Note: the PDK is modified. The flow below ran on ASAP7 with modified .lib files, in which the cells' delays, pin capacitances and power were randomly rescaled. The results are therefore not those of the original ASAP7. The other PDK files (.lef, .gds, wire RC) are unchanged.

`src/rtl/vga_timing_pkg.sv`:
```
`default_nettype none
// ============================================================================
// Module   : vga_timing_pkg
// Purpose  : Default raster timing for the VGA pixel address generator.
//            The defaults describe 640x480 timing clocked 4x faster than the
//            pixel clock, with a 128x96 source image upscaled 20x horizontally
//            and 5x vertically.
// Contents : Timing localparams and a width helper.
// Revision : 1.0 - initial release
// ============================================================================
package vga_timing_pkg;

  localparam int C_H_TOTAL  = 3200;
  localparam int C_H_SYNC   = 384;
  localparam int C_H_BP     = 192;
  localparam int C_H_SCALE  = 20;
  localparam int C_IMG_W    = 128;
  localparam int C_V_TOTAL  = 521;
  localparam int C_V_SYNC   = 2;
  localparam int C_V_BP     = 29;
  localparam int C_V_SCALE  = 5;
  localparam int C_IMG_H    = 96;
  localparam int C_SYNC_POL = 0;

  // Bit width needed to hold 0..n-1, never less than one bit.
  function automatic int clog2_min1(input int n);
    return (n < 2) ? 1 : $clog2(n);
  endfunction

endpackage
`default_nettype wire

```
`src/rtl/scaled_axis_counter.sv`:
```
`default_nettype none
// ============================================================================
// Module   : scaled_axis_counter
// Purpose  : One axis of the upscaler. A prescaler counts SCALE steps per
//            source coordinate; the coordinate runs 0..LEN-1. Both are held at
//            zero while the axis window is closed.
// Ports    : clk, rst_n          - clock, asynchronous active-low reset
//            step_i              - one step of the raw axis counter
//            window_active_i     - window state of the position being stepped to
//            coord_o             - registered source coordinate
//            advance_o           - this step moves coord_o to the next value
// Revision : 1.0 - initial release
// ============================================================================
module scaled_axis_counter
  import vga_timing_pkg::*;
#(
  parameter int SCALE = 1,
  parameter int LEN   = 2
) (
  input  logic                         clk,
  input  logic                         rst_n,
  input  logic                         step_i,
  input  logic                         window_active_i,
  output logic [clog2_min1(LEN)-1:0]   coord_o,
  output logic                         advance_o
);

  localparam int DW = clog2_min1(SCALE);
  localparam int CW = clog2_min1(LEN);
  localparam logic [DW-1:0] DIV_LAST   = DW'(SCALE - 1);
  localparam logic [CW-1:0] COORD_LAST = CW'(LEN - 1);

  logic [DW-1:0] div_q, div_d;
  logic [CW-1:0] coord_q, coord_d;
  logic          win_q, win_d;

  always_comb begin
    div_d     = div_q;
    coord_d   = coord_q;
    win_d     = win_q;
    advance_o = 1'b0;
    if (step_i) begin
      win_d = window_active_i;
      // Entering the window always starts at coordinate 0, prescaler 0;
      // win_q distinguishes entry from the last prescale step (SCALE=1).
      if (!window_active_i || !win_q) begin
        div_d   = '0;
        coord_d = '0;
      end else if (div_q == DIV_LAST) begin
        div_d     = '0;
        advance_o = 1'b1;
        coord_d   = (coord_q == COORD_LAST) ? '0 : coord_q + 1'b1;
      end else begin
        div_d = div_q + 1'b1;
      end
    end
  end

  always_ff @(posedge clk or negedge rst_n) begin
    if (!rst_n) begin
      div_q   <= '0;
      coord_q <= '0;
      win_q   <= 1'b0;
    end else begin
      div_q   <= div_d;
      coord_q <= coord_d;
      win_q   <= win_d;
    end
  end

  assign coord_o = coord_q;

endmodule
`default_nettype wire

```
`src/rtl/vga_pixel_addr_gen.sv`:
```
`default_nettype none
// ============================================================================
// Module   : vga_pixel_addr_gen
// Purpose  : VGA raster timing plus source-image address generation for an
//            upscaled image read from a synchronous ROM/RAM.
// Ports    : clk, rst_n          - clock, asynchronous active-low reset
//            en_i                - count enable; low freezes everything
//            hsync_o, vsync_o    - syncs, active level set by SYNC_POL
//            h_count_o, v_count_o- raw raster counters
//            display_en_o        - inside both display windows
//            pixel_x_o, pixel_y_o- source column / row
//            pixel_addr_o        - pixel_y*IMG_W + pixel_x
//            line_end_o          - h_count == H_TOTAL-1
//            frame_start_o       - h_count == 0 and v_count == 0
// Revision : 1.0 - initial release
// ============================================================================
module vga_pixel_addr_gen
  import vga_timing_pkg::*;
#(
  parameter int H_TOTAL  = C_H_TOTAL,
  parameter int H_SYNC   = C_H_SYNC,
  parameter int H_BP     = C_H_BP,
  parameter int H_SCALE  = C_H_SCALE,
  parameter int IMG_W    = C_IMG_W,
  parameter int V_TOTAL  = C_V_TOTAL,
  parameter int V_SYNC   = C_V_SYNC,
  parameter int V_BP     = C_V_BP,
  parameter int V_SCALE  = C_V_SCALE,
  parameter int IMG_H    = C_IMG_H,
  parameter int SYNC_POL = C_SYNC_POL
) (
  input  logic                                   clk,
  input  logic                                   rst_n,
  input  logic                                   en_i,
  output logic                                   hsync_o,
  output logic                                   vsync_o,
  output logic [clog2_min1(H_TOTAL)-1:0]         h_count_o,
  output logic [clog2_min1(V_TOTAL)-1:0]         v_count_o,
  output logic                                   display_en_o,
  output logic [clog2_min1(IMG_W)-1:0]           pixel_x_o,
  output logic [clog2_min1(IMG_H)-1:0]           pixel_y_o,
  output logic [clog2_min1(IMG_W*IMG_H)-1:0]     pixel_addr_o,
  output logic                                   line_end_o,
  output logic                                   frame_start_o
);

  localparam int HW = clog2_min1(H_TOTAL);
  localparam int VW = clog2_min1(V_TOTAL);
  localparam int AW = clog2_min1(IMG_W * IMG_H);

  localparam int H_DISP_START = H_SYNC + H_BP;
  localparam int H_DISP_END   = H_DISP_START + IMG_W * H_SCALE;
  localparam int V_DISP_START = V_SYNC + V_BP;
  localparam int V_DISP_END   = V_DISP_START + IMG_H * V_SCALE;

  localparam logic [HW-1:0] H_LAST   = HW'(H_TOTAL - 1);
  localparam logic [VW-1:0] V_LAST   = VW'(V_TOTAL - 1);
  localparam logic [AW-1:0] ROW_STEP = AW'(IMG_W);
  localparam logic          SYNC_ACT = (SYNC_POL != 0);

  logic [HW-1:0] h_q, h_d;
  logic [VW-1:0] v_q, v_d;
  logic          hsync_q, hsync_d;
  logic          vsync_q, vsync_d;
  logic          disp_q, disp_d;
  logic          line_end_q, line_end_d;
  logic          frame_start_q, frame_start_d;
  logic [AW-1:0] row_base_q, row_base_d;
  logic [AW-1:0] addr_q, addr_d;

  logic          w_h_wrap;
  logic          w_v_wrap;
  logic          w_h_win_d;
  logic          w_v_win_d;
  logic          w_h_adv;
  logic          w_v_adv;

  // Every registered output is derived from the next counter values so that
  // all outputs describe the same raster position as h_count/v_count.
  always_comb begin
    w_h_wrap = (h_q == H_LAST);
    w_v_wrap = (v_q == V_LAST);
    h_d      = w_h_wrap ? '0 : h_q + 1'b1;
    v_d      = v_q;
    if (w_h_wrap) begin
      v_d = w_v_wrap ? '0 : v_q + 1'b1;
    end

    w_h_win_d = (int'(h_d) >= H_DISP_START) && (int'(h_d) < H_DISP_END);
    w_v_win_d = (int'(v_d) >= V_DISP_START) && (int'(v_d) < V_DISP_END);
    disp_d    = w_h_win_d && w_v_win_d;

    hsync_d       = (int'(h_d) < H_SYNC) ? SYNC_ACT : ~SYNC_ACT;
    vsync_d       = (int'(v_d) < V_SYNC) ? SYNC_ACT : ~SYNC_ACT;
    line_end_d    = (h_d == H_LAST);
    frame_start_d = (h_d == '0) && (v_d == '0);
  end

  // Row base only moves on line boundaries, when the V axis advances.
  always_comb begin
    row_base_d = row_base_q;
    if (!w_v_win_d) begin
      row_base_d = '0;
    end else if (w_v_adv) begin
      row_base_d = row_base_q + ROW_STEP;
    end

    addr_d = addr_q;
    if (!disp_d) begin
      addr_d = '0;
    end else if (!disp_q) begin
      addr_d = row_base_d;
    end else if (w_h_adv) begin
      addr_d = addr_q + 1'b1;
    end
  end

  // Horizontal axis is gated by the full display window so pixel_x stays 0
  // during vertical blanking as well.
  scaled_axis_counter #(
    .SCALE (H_SCALE),
    .LEN   (IMG_W)
  ) u_h_axis (
    .clk             (clk),
    .rst_n           (rst_n),
    .step_i          (en_i),
    .window_active_i (disp_d),
    .coord_o         (pixel_x_o),
    .advance_o       (w_h_adv)
  );

  scaled_axis_counter #(
    .SCALE (V_SCALE),
    .LEN   (IMG_H)
  ) u_v_axis (
    .clk             (clk),
    .rst_n           (rst_n),
    .step_i          (en_i && w_h_wrap),
    .window_active_i (w_v_win_d),
    .coord_o         (pixel_y_o),
    .advance_o       (w_v_adv)
  );

  always_ff @(posedge clk or negedge rst_n) begin
    if (!rst_n) begin
      h_q           <= '0;
      v_q           <= '0;
      hsync_q       <= ~SYNC_ACT;
      vsync_q       <= ~SYNC_ACT;
      disp_q        <= 1'b0;
      line_end_q    <= 1'b0;
      frame_start_q <= 1'b0;
      row_base_q    <= '0;
      addr_q        <= '0;
    end else if (en_i) begin
      h_q           <= h_d;
      v_q           <= v_d;
      hsync_q       <= hsync_d;
      vsync_q       <= vsync_d;
      disp_q        <= disp_d;
      line_end_q    <= line_end_d;
      frame_start_q <= frame_start_d;
      row_base_q    <= row_base_d;
      addr_q        <= addr_d;
    end
  end

  assign hsync_o       = hsync_q;
  assign vsync_o       = vsync_q;
  assign h_count_o     = h_q;
  assign v_count_o     = v_q;
  assign display_en_o  = disp_q;
  assign pixel_addr_o  = addr_q;
  assign line_end_o    = line_end_q;
  assign frame_start_o = frame_start_q;

endmodule
`default_nettype wire
```
`config.mk`:
```
export PLATFORM = asap7
export DESIGN_NAME = vga_pixel_addr_gen
export DESIGN_NICKNAME = d
export VERILOG_FILES = /design/src/rtl/vga_timing_pkg.sv /design/src/rtl/scaled_axis_counter.sv /design/src/rtl/vga_pixel_addr_gen.sv
export SDC_FILE = /design/constraint.sdc
export NUM_CORES = 1
export LEC_CHECK = 0
export BUFFER_PORTS_ARGS = -buffer_cell BUFx3_ASAP7_75t_R
export CORE_MARGIN = 2.5
export CORE_UTILIZATION = 61
export CORNER = TC
export DETAILED_ROUTE_END_ITERATION = 8
export PLACE_DENSITY = 0.84
export SYNTH_ARGS = -nofsm -noshare
export SYNTH_HDL_FRONTEND = slang
export SYNTH_SLANG_ARGS = --single-unit
export TC_NLDM_LIB_FILES = /design/modified/asap7sc7p5t_AO_RVT_TT_nldm_211120.lib /design/modified/asap7sc7p5t_INVBUF_RVT_TT_nldm_220122.lib /design/modified/asap7sc7p5t_OA_RVT_TT_nldm_211120.lib /design/modified/asap7sc7p5t_SIMPLE_RVT_TT_nldm_211120.lib /design/modified/asap7sc7p5t_SEQ_RVT_TT_nldm_220123.lib
```
`constraint.sdc`:
```
# times in ps, capacitances in fF
create_clock -name clk -period 620 [get_ports clk]
set_input_delay 124 -clock clk [delete_from_list [all_inputs] [get_ports clk]]
set_output_delay 124 -clock clk [all_outputs]
set_load 1 [all_outputs]
```
`asap7_excerpts/config.mk`:
```
# Some lines of asap7/config.mk
# A value set with ?= is a default, which the design's own settings replace.
export DONT_USE_CELLS          = *x1p*_ASAP7* *xp*_ASAP7*
export DONT_USE_CELLS          += SDF* ICG*
export MIN_ROUTING_LAYER       ?= M2
export MIN_CLK_ROUTING_LAYER   ?= M4
export MAX_ROUTING_LAYER       ?= M7
```
`asap7_excerpts/tech.lef`:
```
# Some lines of asap7/lef/asap7_tech_1x_201209.lef
LAYER M2
  TYPE ROUTING ;
  DIRECTION HORIZONTAL ;
  WIDTH 0.018 ;
  PITCH 0.045 0.036 ;
END M2
LAYER M3
  TYPE ROUTING ;
  DIRECTION VERTICAL ;
  PITCH 0.036 ;
  WIDTH 0.018 ;
END M3
LAYER M4
  TYPE ROUTING ;
  DIRECTION HORIZONTAL ;
  PITCH 0.048 ;
  WIDTH 0.024 ;
END M4
LAYER M5
  TYPE ROUTING ;
  DIRECTION VERTICAL ;
  PITCH 0.048 ;
  WIDTH 0.024 ;
END M5
LAYER M6
  TYPE ROUTING ;
  DIRECTION HORIZONTAL ;
  PITCH 0.064 ;
  WIDTH 0.032 ;
END M6
LAYER M7
  TYPE ROUTING ;
  DIRECTION VERTICAL ;
  PITCH 0.064 ;
  WIDTH 0.032 ;
  TYPE ROUTING ;
  DIRECTION VERTICAL ;
END M7
# Some lines of asap7/lef/asap7sc7p5t_28_R_1x_220121a.lef
SITE asap7sc7p5t
  CLASS CORE ;
  SIZE 0.054 BY 0.270 ;
END asap7sc7p5t
```
`asap7_excerpts/setRC.tcl`:
```
# Some lines of asap7/setRC.tcl
# Resistance in kohm and capacitance in fF, per um of wire. Final timing uses extracted values instead.
set_layer_rc -layer M2 -resistance 4.62311E-02 -capacitance 1.84542E-01
set_layer_rc -layer M3 -resistance 3.63251E-02 -capacitance 1.53955E-01
set_layer_rc -layer M4 -resistance 2.03083E-02 -capacitance 1.89434E-01
set_layer_rc -layer M5 -resistance 1.93005E-02 -capacitance 1.71593E-01
set_layer_rc -layer M6 -resistance 1.18619E-02 -capacitance 1.76146E-01
set_layer_rc -layer M7 -resistance 1.25311E-02 -capacitance 1.47030E-01
set_wire_rc -signal -resistance 3.23151E-02 -capacitance 1.73323E-01
set_wire_rc -clock -resistance 5.13971E-02 -capacitance 1.44549E-01
```
`asap7_excerpts/modified/cells.lib`:
```
/* Modified .lib (not the original ASAP7 values) */
/* Excerpt of the modified library that the flow read. Cells: for some kinds of gate, the type with
   the most instances after synthesis of the first run. Some cells of the worst setup path after
   synthesis of the first run are included. Delay tables are given for some arcs of that path, cut
   to the rows and columns near its slews and loads. Of an arc's conditions, only those that set its
   delay on the path are kept. Further tables are examples, with their first few index points only.
   All files have the units and conditions of the first. Everything else is left out. */
/* /design/modified/asap7sc7p5t_AO_RVT_TT_nldm_211120.lib (modified) */
library (asap7sc7p5t_AO_RVT_TT_nldm_211120) {
  delay_model : table_lookup;
  capacitive_load_unit (1,ff);
  leakage_power_unit : "1pW";
  time_unit : "1ps";
  voltage_unit : "1V";
  input_threshold_pct_fall : 50;
  input_threshold_pct_rise : 50;
  nom_voltage : 0.7;
  output_threshold_pct_fall : 50;
  output_threshold_pct_rise : 50;
  slew_lower_threshold_pct_fall : 10;
  slew_lower_threshold_pct_rise : 10;
  slew_upper_threshold_pct_fall : 90;
  slew_upper_threshold_pct_rise : 90;
  lu_table_template (delay_template_7x7_x1) {
    variable_1 : input_net_transition;
    variable_2 : total_output_net_capacitance;
  }
  power_lut_template (power_template_7x7_x1) {
    variable_1 : input_transition_time;
    variable_2 : total_output_net_capacitance;
  }
  cell (AO21x1_ASAP7_75t_R) {
    area : 0.08748;
    leakage_power () {
      value : 154.093;
    }
    pin (Y) {
      direction : output;
      function : "(A1 * A2) + (B)";
      max_capacitance : 46.08;
      internal_power () {
        related_pin : "B";
        when : "(!A1 * !A2)";
        rise_power (power_template_7x7_x1) {
          index_1 ("5, 10");
          index_2 ("0.72, 1.44");
          values ( \
            "0.103093, 0.107229", \
            "0.0988502, 0.102752" \
          );
        }
      }
    }
    pin (A1) {
      direction : input;
      capacitance : 0.594947;
    }
    pin (A2) {
      direction : input;
      capacitance : 0.609921;
    }
    pin (B) {
      direction : input;
      capacitance : 0.610689;
    }
  }
  cell (AO22x1_ASAP7_75t_R) {
    area : 0.13122;
    pin (Y) {
      direction : output;
      function : "(A1 * A2) + (B1 * B2)";
      max_capacitance : 46.08;
      timing () {
        related_pin : "B2";
        timing_sense : positive_unate;
        timing_type : combinational;
        when : "(!A1 * A2 * B1)";
        cell_fall (delay_template_7x7_x1) {
          index_1 ("5, 10, 20");
          index_2 ("0.72, 1.44");
          values ( \
            "16.341, 18.5805", \
            "17.2228, 19.4574", \
            "19.3777, 21.6135" \
          );
        }
      }
    }
    pin (A1) {
      direction : input;
      capacitance : 0.399416;
    }
    pin (A2) {
      direction : input;
      capacitance : 0.437176;
    }
    pin (B1) {
      direction : input;
      capacitance : 0.424717;
    }
    pin (B2) {
      direction : input;
      capacitance : 0.453083;
    }
  }
}
/* /design/modified/asap7sc7p5t_INVBUF_RVT_TT_nldm_220122.lib (modified) */
library (asap7sc7p5t_INVBUF_RVT_TT_nldm_211120) {
  lu_table_template (delay_template_7x7_x1) {
    variable_1 : input_net_transition;
    variable_2 : total_output_net_capacitance;
  }
  cell (BUFx2_ASAP7_75t_R) {
    area : 0.0729;
    leakage_power () {
      value : 137.79;
    }
    pin (Y) {
      direction : output;
      function : "A";
      max_capacitance : 92.16;
    }
    pin (A) {
      direction : input;
      capacitance : 0.411395;
    }
  }
  cell (BUFx3_ASAP7_75t_R) {
    area : 0.08748;
    pin (Y) {
      direction : output;
      function : "A";
      max_capacitance : 92.16;
      timing () {
        related_pin : "A";
        timing_sense : positive_unate;
        timing_type : combinational;
        cell_fall (delay_template_7x7_x1) {
          index_1 ("5, 10, 20");
          index_2 ("5.76, 11.52, 23.04");
          values ( \
            "22.3991, 28.9826, 41.5452", \
            "24.0804, 30.6862, 43.2567", \
            "27.6931, 34.1313, 46.6902" \
          );
        }
      }
    }
    pin (A) {
      direction : input;
      capacitance : 0.484784;
    }
  }
  cell (INVx1_ASAP7_75t_R) {
    area : 0.04374;
    leakage_power () {
      value : 72.6455;
    }
    pin (Y) {
      direction : output;
      function : "!A";
      max_capacitance : 46.08;
      timing () {
        related_pin : "A";
        timing_sense : negative_unate;
        timing_type : combinational;
        cell_fall (delay_template_7x7_x1) {
          index_1 ("5, 10, 20");
          index_2 ("2.88, 5.76, 11.52");
          values ( \
            "9.15467, 15.6966, 28.7998", \
            "10.3858, 16.9044, 29.9327", \
            "12.8812, 19.3879, 32.4793" \
          );
        }
      }
    }
    pin (A) {
      direction : input;
      capacitance : 0.51454;
    }
  }
}
/* /design/modified/asap7sc7p5t_OA_RVT_TT_nldm_211120.lib (modified) */
library (asap7sc7p5t_OA_RVT_TT_nldm_211120) {
  lu_table_template (delay_template_7x7_x1) {
    variable_1 : input_net_transition;
    variable_2 : total_output_net_capacitance;
  }
  cell (OAI21x1_ASAP7_75t_R) {
    area : 0.11664;
    leakage_power () {
      value : 194.718;
    }
    pin (Y) {
      direction : output;
      function : "(!A1 * !A2) + (!B)";
      max_capacitance : 46.08;
      timing () {
        related_pin : "A1";
        timing_sense : negative_unate;
        timing_type : combinational;
        cell_rise (delay_template_7x7_x1) {
          index_1 ("5, 10, 20");
          index_2 ("0.72, 1.44, 2.88");
          values ( \
            "9.7117, 12.3905, 17.707", \
            "11.1377, 13.8434, 19.1934", \
            "14.0955, 16.9416, 22.3102" \
          );
        }
      }
    }
    pin (A1) {
      direction : input;
      capacitance : 0.88992;
    }
    pin (A2) {
      direction : input;
      capacitance : 0.761998;
    }
    pin (B) {
      direction : input;
      capacitance : 1.00055;
    }
  }
}
/* /design/modified/asap7sc7p5t_SIMPLE_RVT_TT_nldm_211120.lib (modified) */
library (asap7sc7p5t_SIMPLE_RVT_TT_nldm_211120) {
  lu_table_template (delay_template_7x7_x1) {
    variable_1 : input_net_transition;
    variable_2 : total_output_net_capacitance;
  }
  power_lut_template (power_template_7x7_x1) {
    variable_1 : input_transition_time;
    variable_2 : total_output_net_capacitance;
  }
  cell (AND3x1_ASAP7_75t_R) {
    area : 0.08748;
    leakage_power () {
      value : 141.064;
    }
    pin (Y) {
      direction : output;
      function : "(A * B * C)";
      max_capacitance : 46.08;
      timing () {
        related_pin : "A";
        timing_sense : positive_unate;
        timing_type : combinational;
        cell_rise (delay_template_7x7_x1) {
          index_1 ("5, 10, 20");
          index_2 ("0.72, 1.44, 2.88");
          values ( \
            "17.5226, 20.5485, 25.7234", \
            "18.5592, 21.623, 26.7384", \
            "20.8521, 23.8278, 28.9936" \
          );
        }
      }
    }
    pin (A) {
      direction : input;
      capacitance : 0.436419;
    }
    pin (B) {
      direction : input;
      capacitance : 0.409231;
    }
    pin (C) {
      direction : input;
      capacitance : 0.408695;
    }
  }
  cell (NAND2x1_ASAP7_75t_R) {
    area : 0.08748;
    leakage_power () {
      value : 144.152;
    }
    pin (Y) {
      direction : output;
      function : "(!A) + (!B)";
      max_capacitance : 46.08;
      timing () {
        related_pin : "A";
        timing_sense : negative_unate;
        timing_type : combinational;
        cell_rise (delay_template_7x7_x1) {
          index_1 ("5, 10, 20");
          index_2 ("0.72, 1.44");
          values ( \
            "9.23562, 11.8738", \
            "10.7623, 13.4871", \
            "14.0181, 16.6915" \
          );
        }
      }
    }
    pin (A) {
      direction : input;
      capacitance : 1.0694;
    }
    pin (B) {
      direction : input;
      capacitance : 1.06956;
    }
  }
  cell (NOR2x1_ASAP7_75t_R) {
    area : 0.08748;
    leakage_power () {
      value : 85.3453;
    }
    pin (Y) {
      direction : output;
      function : "(!A * !B)";
      max_capacitance : 46.08;
      timing () {
        related_pin : "A";
        timing_sense : negative_unate;
        timing_type : combinational;
        cell_rise (delay_template_7x7_x1) {
          index_1 ("5, 10, 20");
          index_2 ("0.72, 1.44, 2.88");
          values ( \
            "8.07165, 10.5117, 15.3186", \
            "9.37932, 11.8386, 16.6705", \
            "11.4555, 14.1921, 19.0499" \
          );
        }
      }
    }
    pin (A) {
      direction : input;
      capacitance : 0.720979;
    }
    pin (B) {
      direction : input;
      capacitance : 0.73237;
    }
  }
  cell (OR3x1_ASAP7_75t_R) {
    area : 0.08748;
    leakage_power () {
      value : 82.9807;
    }
    pin (Y) {
      direction : output;
      function : "(A) + (B) + (C)";
      max_capacitance : 46.08;
      internal_power () {
        related_pin : "C";
        rise_power (power_template_7x7_x1) {
          index_1 ("5, 10, 20");
          index_2 ("0.72, 1.44, 2.88");
          values ( \
            "0.0994964, 0.103659, 0.107251", \
            "0.0958279, 0.0999134, 0.104157", \
            "0.0920096, 0.0952041, 0.0986953" \
          );
        }
      }
    }
    pin (A) {
      direction : input;
      capacitance : 0.632915;
    }
    pin (B) {
      direction : input;
      capacitance : 0.591776;
    }
    pin (C) {
      direction : input;
      capacitance : 0.592082;
    }
  }
  cell (OR4x1_ASAP7_75t_R) {
    area : 0.10206;
    pin (Y) {
      direction : output;
      function : "(A) + (B) + (C) + (D)";
      max_capacitance : 46.08;
      timing () {
        related_pin : "A";
        timing_sense : positive_unate;
        timing_type : combinational;
        cell_fall (delay_template_7x7_x1) {
          index_1 ("10, 20, 40");
          index_2 ("0.72, 1.44, 2.88");
          values ( \
            "23.432, 26.3622, 31.1218", \
            "25.1097, 28.0464, 32.7871", \
            "29.2372, 32.153, 36.8567" \
          );
        }
      }
      timing () {
        related_pin : "C";
        timing_sense : positive_unate;
        timing_type : combinational;
        cell_fall (delay_template_7x7_x1) {
          index_1 ("10, 20, 40");
          index_2 ("0.72, 1.44");
          values ( \
            "26.6559, 29.5868", \
            "28.1115, 31.0533", \
            "30.8894, 33.8219" \
          );
        }
      }
    }
    pin (A) {
      direction : input;
      capacitance : 0.637907;
    }
    pin (B) {
      direction : input;
      capacitance : 0.590485;
    }
    pin (C) {
      direction : input;
      capacitance : 0.586121;
    }
    pin (D) {
      direction : input;
      capacitance : 0.606938;
    }
  }
  cell (TIEHIx1_ASAP7_75t_R) {
    area : 0.04374;
    leakage_power () {
      value : 1.16619;
    }
    pin (H) {
      direction : output;
      function : "1";
    }
  }
  cell (XNOR2x1_ASAP7_75t_R) {
    area : 0.17496;
    pin (Y) {
      direction : output;
      function : "(A * B) + (!A * !B)";
      max_capacitance : 46.08;
      timing () {
        related_pin : "B";
        timing_sense : positive_unate;
        timing_type : combinational;
        when : "A";
        cell_fall (delay_template_7x7_x1) {
          index_1 ("5, 10, 20");
          index_2 ("0.72, 1.44");
          values ( \
            "18.9123, 21.5824", \
            "20.9019, 23.5405", \
            "24.7386, 27.3815" \
          );
        }
      }
    }
    pin (A) {
      direction : input;
      capacitance : 1.35241;
    }
    pin (B) {
      direction : input;
      capacitance : 1.34955;
    }
  }
  cell (XNOR2x2_ASAP7_75t_R) {
    area : 0.16038;
    leakage_power () {
      value : 243.633;
    }
    pin (Y) {
      direction : output;
      function : "(A * B) + (!A * !B)";
      max_capacitance : 92.16;
    }
    pin (A) {
      direction : input;
      capacitance : 0.865663;
    }
    pin (B) {
      direction : input;
      capacitance : 0.83691;
    }
  }
}
/* /design/modified/asap7sc7p5t_SEQ_RVT_TT_nldm_220123.lib (modified) */
library (asap7sc7p5t_SEQ_RVT_TT_nldm_220123) {
  lu_table_template (delay_template_7x7) {
    variable_1 : input_net_transition;
    variable_2 : total_output_net_capacitance;
  }
  power_lut_template (passive_power_template_7x1) {
    variable_1 : input_transition_time;
  }
  cell (DFFASRHQNx1_ASAP7_75t_R) {
    area : 0.37908;
    leakage_power () {
      value : 343.38;
    }
    pin (QN) {
      direction : output;
      function : "IQN";
      max_capacitance : 46.08;
      timing () {
        related_pin : "CLK";
        timing_sense : non_unate;
        timing_type : rising_edge;
        cell_rise (delay_template_7x7) {
          index_1 ("5, 10");
          index_2 ("0.72, 1.44");
          values ( \
            "38.9774, 42.9192", \
            "40.2881, 44.2287" \
          );
        }
      }
    }
    pin (CLK) {
      direction : input;
      capacitance : 0.402722;
      internal_power () {
        when : "(!D * !RESETN * !SETN * !QN)";
        rise_power (passive_power_template_7x1) {
          index_1 ("5, 10");
          values ( \
            "0.264344, 0.261467" \
          );
        }
      }
    }
    pin (D) {
      direction : input;
      capacitance : 0.488661;
    }
    pin (RESETN) {
      direction : input;
      capacitance : 0.643617;
    }
    pin (SETN) {
      direction : input;
      capacitance : 0.939122;
    }
    ff (IQN,IQNN) {
      clear : "!SETN";
      clocked_on : "CLK";
      next_state : "!D";
      preset : "!RESETN";
    }
  }
}
```
The following results are with the modified .lib, not the original.
Use of the excerpt's cells after synthesis of the first run
{"lib_cell": "DFFASRHQNx1", "count": 78, "total_area_um2": 29.568}
{"lib_cell": "INVx1", "count": 72, "total_area_um2": 3.149}
{"lib_cell": "AO21x1", "count": 47, "total_area_um2": 4.112}
{"lib_cell": "OR3x1", "count": 41, "total_area_um2": 3.587}
{"lib_cell": "NOR2x1", "count": 27, "total_area_um2": 2.362}
{"lib_cell": "XNOR2x2", "count": 21, "total_area_um2": 3.368}
{"lib_cell": "AND3x1", "count": 20, "total_area_um2": 1.750}
{"lib_cell": "NAND2x1", "count": 20, "total_area_um2": 1.750}
{"lib_cell": "OAI21x1", "count": 19, "total_area_um2": 2.216}
{"lib_cell": "BUFx2", "count": 17, "total_area_um2": 1.239}
{"lib_cell": "OR4x1", "count": 13, "total_area_um2": 1.327}
{"lib_cell": "BUFx3", "count": 9, "total_area_um2": 0.787}
{"lib_cell": "AO22x1", "count": 3, "total_area_um2": 0.394}
{"lib_cell": "XNOR2x1", "count": 1, "total_area_um2": 0.175}
{"lib_cell": "TIEHIx1", "count": 1, "total_area_um2": 0.044}
{"lib_cell": "other types (24)", "count": 127, "total_area_um2": 14.959}
{"lib_cell": "all cells", "count": 516, "total_area_um2": 70.786}

Cell delays on the worst setup path before layout of the first run
No wires, ideal clock.
{"block": "synth_path_start", "path_kind": "input -> register", "port_arrival_ps": 124.0}
{"lib_cell": "INVx1", "arc": "A->Y", "edge_in_out": "rise->fall", "input_slew_ps": 0.0, "load_cap_fF": 5.49, "arc_delay_ps": 13.9}
{"lib_cell": "OR4x1", "arc": "A->Y", "edge_in_out": "fall->fall", "input_slew_ps": 26.8, "load_cap_fF": 2.27, "arc_delay_ps": 32.2}
{"lib_cell": "OR4x1", "arc": "C->Y", "edge_in_out": "fall->fall", "input_slew_ps": 17.8, "load_cap_fF": 0.48, "arc_delay_ps": 26.8}
{"lib_cell": "BUFx3", "arc": "A->Y", "edge_in_out": "fall->fall", "input_slew_ps": 8.9, "load_cap_fF": 6.37, "arc_delay_ps": 24.4}
{"lib_cell": "OR2x2", "arc": "B->Y", "edge_in_out": "fall->fall", "input_slew_ps": 18.6, "load_cap_fF": 3.30, "arc_delay_ps": 22.4}
{"lib_cell": "OR4x1", "arc": "D->Y", "edge_in_out": "fall->fall", "input_slew_ps": 12.6, "load_cap_fF": 2.23, "arc_delay_ps": 33.0}
{"lib_cell": "OR2x2", "arc": "B->Y", "edge_in_out": "fall->fall", "input_slew_ps": 17.7, "load_cap_fF": 2.82, "arc_delay_ps": 21.5}
{"lib_cell": "OR4x1", "arc": "D->Y", "edge_in_out": "fall->fall", "input_slew_ps": 11.4, "load_cap_fF": 1.69, "arc_delay_ps": 31.1}
{"lib_cell": "XNOR2x1", "arc": "B->Y", "edge_in_out": "fall->fall", "input_slew_ps": 15.0, "load_cap_fF": 1.04, "arc_delay_ps": 24.0}
{"lib_cell": "AO22x1", "arc": "B2->Y", "edge_in_out": "fall->fall", "input_slew_ps": 14.9, "load_cap_fF": 0.49, "arc_delay_ps": 17.5}
{"block": "synth_path_end", "t_arrival_ps": 370.8, "required_ps": 614.0, "setup_slack_ps": 243.2}

The following results are with the modified .lib, not the original.
==> impl_metrics.py, run 1 <==
metrics = {
    "timing": {
        "maxSlewViolCount": 0,
        "period_needed_ps": 422,
        "worst_slack_ps": 198,
        "setup_viol": 0,
        "hold_violations": 0,
        "skew_ps": 3.67,
        "tightest_slew_ps": 248,
        "finalCritPeriodShare_pct": 68.0,
        "tns_ps": 0,
        "slew_headroom_pct": 22.6,
        "max_freq_mhz": 2370,
        "rsz0062_at_grt": "false",
    },
    "clock_network": {
        "cts_root_buffer": "BUFx4",
        "cts_resized": 0,
        "clock_latency_ps": 59,
        "clk_pin_slew_ps": 21,
        "cts.hold.buffers_added": 0,
        "htree_num_levels": 3,
        "cts_sinks": 78,
        "cts_buffers": 9,
        "postCtsSetupBuffers": 0,
        "cts_tree": "built",
        "cts_max_path_buffers": 2,
    },
    "flow_run": {
        "max-cap-violations": 0,
    },
    "synth": {
        "synthFlopType": "DFFASRHQNx1",
        "ys_ff_latch": 78,
        "netlist_area_um2": 70.8,
        "postSynthCellCount": 516,
        "synthArstFlopShare_pct": 100,
        "ys_types": 39,
        "synth_area_per_cell_um2": 0.137,
        "ys_seq_area_share_pct": 41.8,
        "ys_warn_count": 1,
    },
    "floorplan": {
        "die_w_um": 15.8,
        "die_h_um": 15.8,
        "core_um2": 113,
        "dieArea_um2": 249,
        "io_pins": 58,
        "row_count": 39,
        "start_util_pct": 62.9,
    },
    "setup_path": {
        "path_delay_family": "simple AND/OR/NAND/NOR gates",
        "r2r-start": "h_count_o[4]",
        "critical_path.cell_chain": "BUFx3 -> INVx1 -> OR4x1 -> OR4x1 -> OR2x2 -> OR4x1 -> OR2x2 -> OR4x1 -> XNOR2x1 -> AO22x1",
        "required_ps": 674,
        "critPathBufInv": 2,
        "crit_fanout": 29,
        "critPathCaptureType": "register",
        "critPathLaunchType": "input port",
        "cp_common_cell": "OR4x1",
        "slowest_stage": "INVx1",
        "cp_data_arrival_time_ps": 476,
        "crit_type": "in2reg",
        "crit_path_max_incr_delay_ps": 54,
        "cp-startpoint": "en_i",
    },
    "worst_hold_path": {
        "hp-class": "reg2reg",
        "min_from": "line_end_o",
    },
    "finish": {
        "layout-drive-gt1-share_pct": 25.4,
        "nNetsFinal": 633,
        "area_growth_pct": 13.2,
        "final_cells": 713,
        "antennaDiodeCount": 0,
        "finish.utilization_pct": 71.1,
        "most-common-layout-cells": "DFFASRHQNx1 (78), TIEHIx1 (78), INVx1 (72)",
    },
    "placed_design": {
        "port-buffer-count": 57,
        "finalWeightedCongestion": 0.559,
        "place_hpwl_mm": 1.06,
        "dp_slack_ps": 139,
        "place_inst": 697,
    },
    "power": {
        "power_uw": 375,
        "p_leak_uw": 0.0711,
        "vdd_drop_max_mv": 2.01,
        "powerDensity_nw_per_um2": 4680,
    },
    "run_status": {
        "status": "complete, no violations",
    },
    "drt": {
        "via_per_inst": 7.19,
        "dr.first_iter.drc_count": 152,
        "drc": 0,
        "drtPass1Iterations": 3,
        "drtAntennaViolNets": 0,
        "drt-total-wl_mm": 1.42,
        "vias": 5130,
        "wl_per_cell_um": 1.98,
    },
    "global_routing": {
        "grt_pass1_vias": 4660,
        "grt_max_degree": 79,
        "grt_pass1_wl_mm": 2.31,
        "grt_usage_pct": 6.94,
        "overflow": 0,
    },
}
metrics by stage:
step           hold slack, ps  cell area (um^2)
3_3_place_gp             42.2              78.7
2_1_floorplan            40.3              74.2
5_1_grt                  44.9              80.1
4_1_cts                  42.6              80.1
6_report                 42.5              80.1
3_5_place_dp             42.9              78.7
synthesized netlist by cell type (2+ instances only):
master       number  area [um^2]
BUFx2            17         1.24
AND4x1            8        0.816
OAI22x1           6        0.875
OA211x2           2        0.233
OR5x1             6        0.700
AND5x1            6        0.700
INVx1            72         3.15
BUFx6f            5        0.729
OR3x1            41         3.59
BUFx3             9        0.787
AOI21x1           3        0.350
AO21x1           47         4.11
AO221x1           2        0.292
OA21x2           19         1.94
AO22x1            3        0.394
NOR3x1            3        0.481
AO32x1           12         1.40
OR4x1            13         1.33
OAI21x1          19         2.22
XNOR2x2          21         3.37
AND3x1           20         1.75
NAND2x1          20         1.75
OR2x2            18         1.57
NOR2x1           27         2.36
AOI211x1          8         1.40
DFFASRHQNx1      78         29.6
AND2x2           19         1.66
registers in the layout, indices dropped and copies added, names as in the netlist:
name,count
frame_start_o,1
h_count_o,12
hsync_o,1
line_end_o,1
pixel_addr_o,14
row_base_q,14
u_h_axis.coord_o,7
u_h_axis.div_q,5
u_h_axis.win_q,1
u_v_axis.coord_o,7
u_v_axis.div_q,3
u_v_axis.win_q,1
v_count_o,10
vsync_o,1
cell families (layout without fill, tap and decap cells):
family / count (synthesis) / count (layout) / synth area share [%]
other: 1 / 78 / 0.0618
DFF: 78 / 78 / 41.8
buffers and inverters: 103 / 145 / 8.34
AOI/OAI and AO/OA: 125 / 125 / 19.8
xor gates and xnor gates: 23 / 23 / 5.23
and+or+nand+nor: 186 / 186 / 24.8
worst paths after layout:
kind,endpoint,cells past startpoint,slack (ps)
max,row_base_q[13],10,198
min,line_end_o,1,42
max reg2reg,u_h_axis.coord_o[1],9,249
max in group asynchronous,hsync_o,1,416
min in group asynchronous,u_h_axis.coord_o[4],1,95
min reg2reg,line_end_o,1,42
routing by layer:
layer / vias to the layer above / wire [um] / track usage (%)
M1: 1916 / - / -
M2: 2803 / 493 / 15.5
M3: 373 / 705 / 13.9
M4: 38 / 180 / 2.56
M5: 0 / 35 / 1.86
M6: 0 / 0 / 0
M7: - / 0 / 0
cell type report:
type                            instances  area (um^2)
Multi-Input combinational cell        334         35.3
Fill cell                             578         32.5
Sequential cell                        78         29.6
Timing Repair Buffer                   57         4.99
Tie cell                               78         3.41
Inverter                               72         3.15
Tap cell                               78         2.27
Clock buffer                           12         1.18
Clock inverter                          4        0.262
power breakdown:
group	switching (uW)	internal, uW	total [uW]	leakage [uW]
sequential	27.2	122	149	0.0144
clock	44.4	42.7	87.1	0.00172
combinational	68.4	69.8	138	0.0549
total	140	235	375	0.0711
No activity file was read; power rests on OpenSTA's default activity.
==> run 2: changes to the inputs <==
--- a/config.mk
+++ b/config.mk
@@ -7,10 +7,10 @@
 export LEC_CHECK = 0
 export BUFFER_PORTS_ARGS = -buffer_cell BUFx3_ASAP7_75t_R
 export CORE_MARGIN = 2.5
-export CORE_UTILIZATION = 61
+export CORE_UTILIZATION = 54
 export CORNER = TC
 export DETAILED_ROUTE_END_ITERATION = 8
-export PLACE_DENSITY = 0.84
+export PLACE_DENSITY = 0.79
 export SYNTH_ARGS = -nofsm -noshare
 export SYNTH_HDL_FRONTEND = slang
 export SYNTH_SLANG_ARGS = --single-unit
==> constraint.sdc (replaced) <==
# times in ps, capacitances in fF
create_clock -name clk -period 370 [get_ports clk]
set_input_delay 74 -clock clk [delete_from_list [all_inputs] [get_ports clk]]
set_output_delay 74 -clock clk [all_outputs]
set_load 1 [all_outputs]
The following results are with the modified .lib, not the original.
==> run 2 against run 1 <==
  * Clock power up 72%
  * Largest power group is now combinational logic
  * Cell count up 2.9%
  * Non-clock buffer count up 17
==> impl_metrics.py, run 2 (same netlist as run 1, synthesis figures left out) <==
metrics = {
    "drt": {
        "dr.first_iter.drc_count": 156,
        "drt-total-wl_mm": 1.43,
        "drtAntennaViolNets": 0,
        "via_per_inst": 7.02,
        "drtPass1Iterations": 4,
        "vias": 5153,
        "drc": 0,
        "wl_per_cell_um": 1.95,
    },
    "setup_path": {
        "crit_type": "reg2reg",
        "r2r_setup_slack_ps": 16,
        "rr_endpoint": "u_h_axis.coord_o[1]",
        "crit_path_max_incr_delay_ps": 52,
        "critical_path.cell_chain": "OR4x1 -> OR4x1 -> BUFx3 -> AOI21x1 -> NOR3x1 -> AOI211x1 -> OA21x2 -> AO31x2 -> OA21x2 -> OA21x2",
        "required_ps": 418,
        "critPathLaunchType": "register",
        "crit_fanout": 22,
        "r2r-start": "h_count_o[5]",
        "cp_data_arrival_time_ps": 402,
        "reg2reg_depth": 10,
        "cp_common_cell": "OA21x2",
        "critPathCaptureType": "register",
        "slowest_stage": "OR4x1",
    },
    "clock_network": {
        "cts_tree": "built",
        "cts_sinks": 78,
        "cts.hold.buffers_added": 0,
        "htree_num_levels": 3,
        "cts_buffers": 9,
        "cts_resized": 0,
        "clk_pin_slew_ps": 24,
        "cts_root_buffer": "BUFx4",
        "cts_max_path_buffers": 2,
        "postCtsSetupBuffers": 0,
        "clock_latency_ps": 62,
    },
    "finish": {
        "area_growth_pct": 15.9,
        "finish.utilization_pct": 65.0,
        "fin_area_um2": 82.0,
        "antennaDiodeCount": 0,
        "most-common-layout-cells": "DFFASRHQNx1 (78), TIEHIx1 (78), BUFx3 (73)",
        "layout-drive-gt1-share_pct": 27.3,
        "nNetsFinal": 650,
    },
    "timing": {
        "maxSlewViolCount": 0,
        "finalCritPeriodShare_pct": 95.7,
        "tns_ps": 0,
        "skew_ps": 3.94,
        "setup_viol": 0,
        "hold_violations": 0,
        "tightest_slew_ps": 156,
        "slew_headroom_pct": 51.4,
        "period_needed_ps": 354,
        "max_freq_mhz": 2820,
        "rsz0062_at_grt": "false",
    },
    "floorplan": {
        "core_um2": 126,
        "die_h_um": 16.4,
        "die_w_um": 16.4,
        "io_pins": 58,
        "dieArea_um2": 271,
        "row_count": 41,
        "start_util_pct": 56.1,
    },
    "placed_design": {
        "place_hpwl_mm": 1.11,
        "finalWeightedCongestion": 0.537,
        "post_dp_cell_area_um2": 80.3,
        "port-buffer-count": 57,
    },
    "power": {
        "power.share.clock_pct": 23.1,
        "switchingPower_uw": 243,
        "combPwrFrac_pct": 40.9,
        "internal_power_uw": 406,
        "p_leak_uw": 0.0740,
        "sw_frac_of_total_pct": 37.5,
        "pwr-share-seq_pct": 36.0,
        "vdd_drop_max_mv": 2.87,
        "powerDensity_nw_per_um2": 7920,
    },
    "global_routing": {
        "grt_max_degree": 51,
        "grt_pass1_wl_mm": 2.33,
        "grt_pass1_vias": 4685,
        "overflow": 0,
        "grt_usage_pct": 6.55,
    },
    "run_status": {
        "status": "complete, no violations",
    },
    "worst_hold_path": {
        "hp-class": "in2async",
    },
    "flow_run": {
        "max-cap-violations": 0,
    },
}
==> run 2: cell count changes in the layout (fill, tap and decap cells not counted) <==
cell / change
CKINVDCx5p33: +1
BUFx3: +16
BUFx4f: -1
INVx5: +2
BUFx6f: +1
BUFx2: -2
==> run 2: metrics by stage <==
step / hold slack, ps / worst slack, ps / cells / power (uW)
5_1_grt: 34.9 / 1.60 / 734 / 676
4_1_cts: 39.2 / 17.7 / 734 / 653
6_report: 32.4 / 15.9 / 734 / 650
2_1_floorplan: 40.3 / 43.2 / 593 / 432
3_3_place_gp: 41.9 / 27.8 / 718 / 503
3_5_place_dp: 41.7 / 22.4 / 718 / 505
==> run 2: metal layers <==
metal,vias to the layer above,global-route usage [%],routed length [um]
M6,0,0,0
M4,39,2.48,174
M3,324,13.2,708
M5,0,1.60,32
M7,-,0,0
M2,2840,14.6,517
M1,1950,-,-
==> run 2: critical path: cells and delay by family (launching register included) <==
| kind | cells | cell delay [ps] |
|---|---|---|
| AO/OA/AOI/OAI | 6 | 152 |
| buffers and inverters | 1 | 34 |
| flip-flops | 1 | 47 |
| AND/OR/NAND/NOR | 3 | 102 |
==> run 2: power groups by stage <==
stage | registers (uW) | clock network, uW | logic, uW
after floorplan | 236 | 0 | 196
after CTS | 234 | 152 | 267
after detailed placement | 239 | 0 | 266
final | 234 | 150 | 266
after global placement | 238 | 0 | 265
after global routing | 236 | 160 | 280
==> run 2: cell type report <==
type                            count  area (um^2)
Clock buffer                        9        0.919
Clock inverter                      7        0.787
Inverter                           72         3.15
Sequential cell                    78         29.6
Timing Repair Buffer               74         6.53
Tie cell                           78         3.41
Tap cell                           82         2.39
Multi-Input combinational cell    334         35.3
Fill cell                         694         44.1
==> run 2: how the worst max path moves through the flow <==
stage                 start                  end  slack, ps  depth (start not counted)
6_report       h_count_o[5]  u_h_axis.coord_o[1]         16                         10
5_1_grt        h_count_o[4]  u_h_axis.coord_o[1]          2                         10
4_1_cts        h_count_o[5]  u_h_axis.coord_o[1]         18                         10
3_5_place_dp   h_count_o[4]  u_h_axis.coord_o[1]         22                         10
3_3_place_gp   h_count_o[5]  u_h_axis.coord_o[1]         28                         10
2_1_floorplan          en_i       row_base_q[13]         43                         10
==> run 3: changes to the inputs <==
--- a/config.mk
+++ b/config.mk
@@ -10,7 +10,7 @@
 export CORE_UTILIZATION = 54
 export CORNER = TC
 export DETAILED_ROUTE_END_ITERATION = 8
-export PLACE_DENSITY = 0.79
+export PLACE_DENSITY = 0.9
 export SYNTH_ARGS = -nofsm -noshare
 export SYNTH_HDL_FRONTEND = slang
 export SYNTH_SLANG_ARGS = --single-unit
The following results are with the modified .lib, not the original.
==> run 3 against run 2 <==
  * Clock-buffer cell count rose by 3
  * Largest power group unchanged
  * Via count barely moved
  * Critical endpoint unchanged
  * First-iteration DRC count rose by 19%
  * Utilization fell by 0.42 points
==> impl_metrics.py, run 3 (same netlist as run 1, synthesis figures left out) <==
metrics = {
    "run_status": {
        "status": "complete, no violations",
    },
    "placed_design": {
        "place_inst": 715,
        "post_dp_cell_area_um2": 80.1,
        "dp_slack_ps": 22.0,
        "port-buffer-count": 57,
        "place_hpwl_mm": 1.14,
        "finalWeightedCongestion": 0.540,
    },
    "setup_path": {
        "critPathCapture": "u_h_axis.coord_o[1]",
        "cp_data_arrival_time_ps": 403,
        "crit_fanout": 10,
        "r2r-start": "h_count_o[5]",
        "crit_type": "reg2reg",
        "critPathLaunchType": "register",
        "rr_endpoint": "u_h_axis.coord_o[1]",
        "cp-startpoint": "h_count_o[5]",
        "required_ps": 419,
        "reg2reg_depth": 10,
        "critPathCaptureType": "register",
        "r2r_setup_slack_ps": 16,
    },
    "finish": {
        "layout-drive-gt1-share_pct": 27.0,
        "antennaDiodeCount": 0,
        "area_growth_pct": 15.1,
        "most-common-layout-cells": "DFFASRHQNx1 (78), TIEHIx1 (78), INVx1 (72)",
        "seqCellArea_um2": 29.6,
        "nNetsFinal": 647,
        "nFillCells": 632,
        "multiInputGateArea_um2": 35.3,
        "finish.utilization_pct": 64.6,
        "fin_area_um2": 81.5,
        "final_cells": 731,
    },
    "clock_network": {
        "postCtsSetupBuffers": 0,
        "clock_latency_ps": 61,
        "htree_num_levels": 3,
        "cts_max_path_buffers": 2,
        "cts_sinks": 78,
        "clk_pin_slew_ps": 22,
        "cts.hold.buffers_added": 0,
        "cts_tree": "built",
        "cts_resized": 0,
        "cts_buffers": 9,
        "cts_root_buffer": "BUFx4",
    },
    "timing": {
        "tns_ps": 0,
        "hold_violations": 0,
        "period_needed_ps": 354,
        "setup_viol": 0,
        "slew_headroom_pct": 54.5,
        "skew_ps": 3.98,
        "rsz0062_at_grt": "false",
        "max_freq_mhz": 2820,
        "finalCritPeriodShare_pct": 95.7,
        "worst_slack_ps": 15.9,
        "maxSlewViolCount": 0,
        "tightest_slew_ps": 146,
    },
    "floorplan": {
        "io_pins": 58,
        "start_util_pct": 56.1,
        "die_h_um": 16.4,
        "die_w_um": 16.4,
        "dieArea_um2": 271,
        "core_um2": 126,
        "row_count": 41,
    },
    "global_routing": {
        "grt_pass1_vias": 4841,
        "grt_max_degree": 50,
        "grt_usage_pct": 6.68,
        "grt_pass1_wl_mm": 2.37,
        "overflow": 0,
    },
    "flow_run": {
        "max-cap-violations": 0,
    },
    "drt": {
        "drtAntennaViolNets": 0,
        "wl_per_cell_um": 2.01,
        "drc": 0,
        "drt-total-wl_mm": 1.47,
        "dr.first_iter.drc_count": 186,
        "drtPass1Iterations": 4,
        "vias": 5155,
        "via_per_inst": 7.05,
    },
    "power": {
        "vdd_drop_max_mv": 2.79,
        "p_leak_uw": 0.0732,
        "powerDensity_nw_per_um2": 7940,
    },
    "worst_hold_path": {
        "hp-class": "in2async",
    },
}
-- run 3: cell type report --
cell class,count,share of cell area (%)
Inverter,72,3.86
Tie cell,78,4.19
Multi-Input combinational cell,334,43.3
Clock inverter,4,0.322
Clock buffer,12,1.45
Tap cell,82,2.93
Sequential cell,78,36.3
Timing Repair Buffer,71,7.69
-- run 3: report_power, final --
group / total (uW) / switching, uW / internal [uW]
logic: 256 / 124 / 132
clock network: 148 / 76.4 / 71.2
registers: 243 / 38.5 / 204
total: 647 / 239 / 407
-- run 3: per-layer routing --
layer / up-vias / global-route usage [%] / routed length [um]
M1: 1944 / - / -
M6: 0 / 0 / 0
M7: - / 0 / 0
M5: 0 / 1.76 / 33
M4: 38 / 2.76 / 189
M3: 349 / 14.5 / 783
M2: 2824 / 13.4 / 460
-- run 3: worst min path at each step --
stage	start	end	slack, ps	cells past startpoint
2_1_floorplan	hsync_o	hsync_o	40	1
3_3_place_gp	line_end_o	line_end_o	42	1
3_5_place_dp	u_v_axis.coord_o[6]	u_v_axis.coord_o[6]	43	1
4_1_cts	rst_n	u_h_axis.div_q[4]	38	1
5_1_grt	rst_n	u_h_axis.coord_o[5]	36	1
6_report	rst_n	u_h_axis.coord_o[5]	34	1
-- run 3: stage by stage --
step | power, uW | hold slack [ps]
5_1_grt | 673 | 35.6
2_1_floorplan | 432 | 40.3
3_5_place_dp | 504 | 43.1
6_report | 647 | 34.2
4_1_cts | 649 | 37.6
3_3_place_gp | 499 | 42.1
-- run 3: critical path: stages (launching register included) --
cell and delay, ps:
DFFASRHQNx1 55, OR4x1 38, OR4x1 51, BUFx3 34
OR4x1 30, NAND2x1 10, OR4x2 18, AND2x4 21
OA31x2 40, AND3x1 22, OA21x2 18
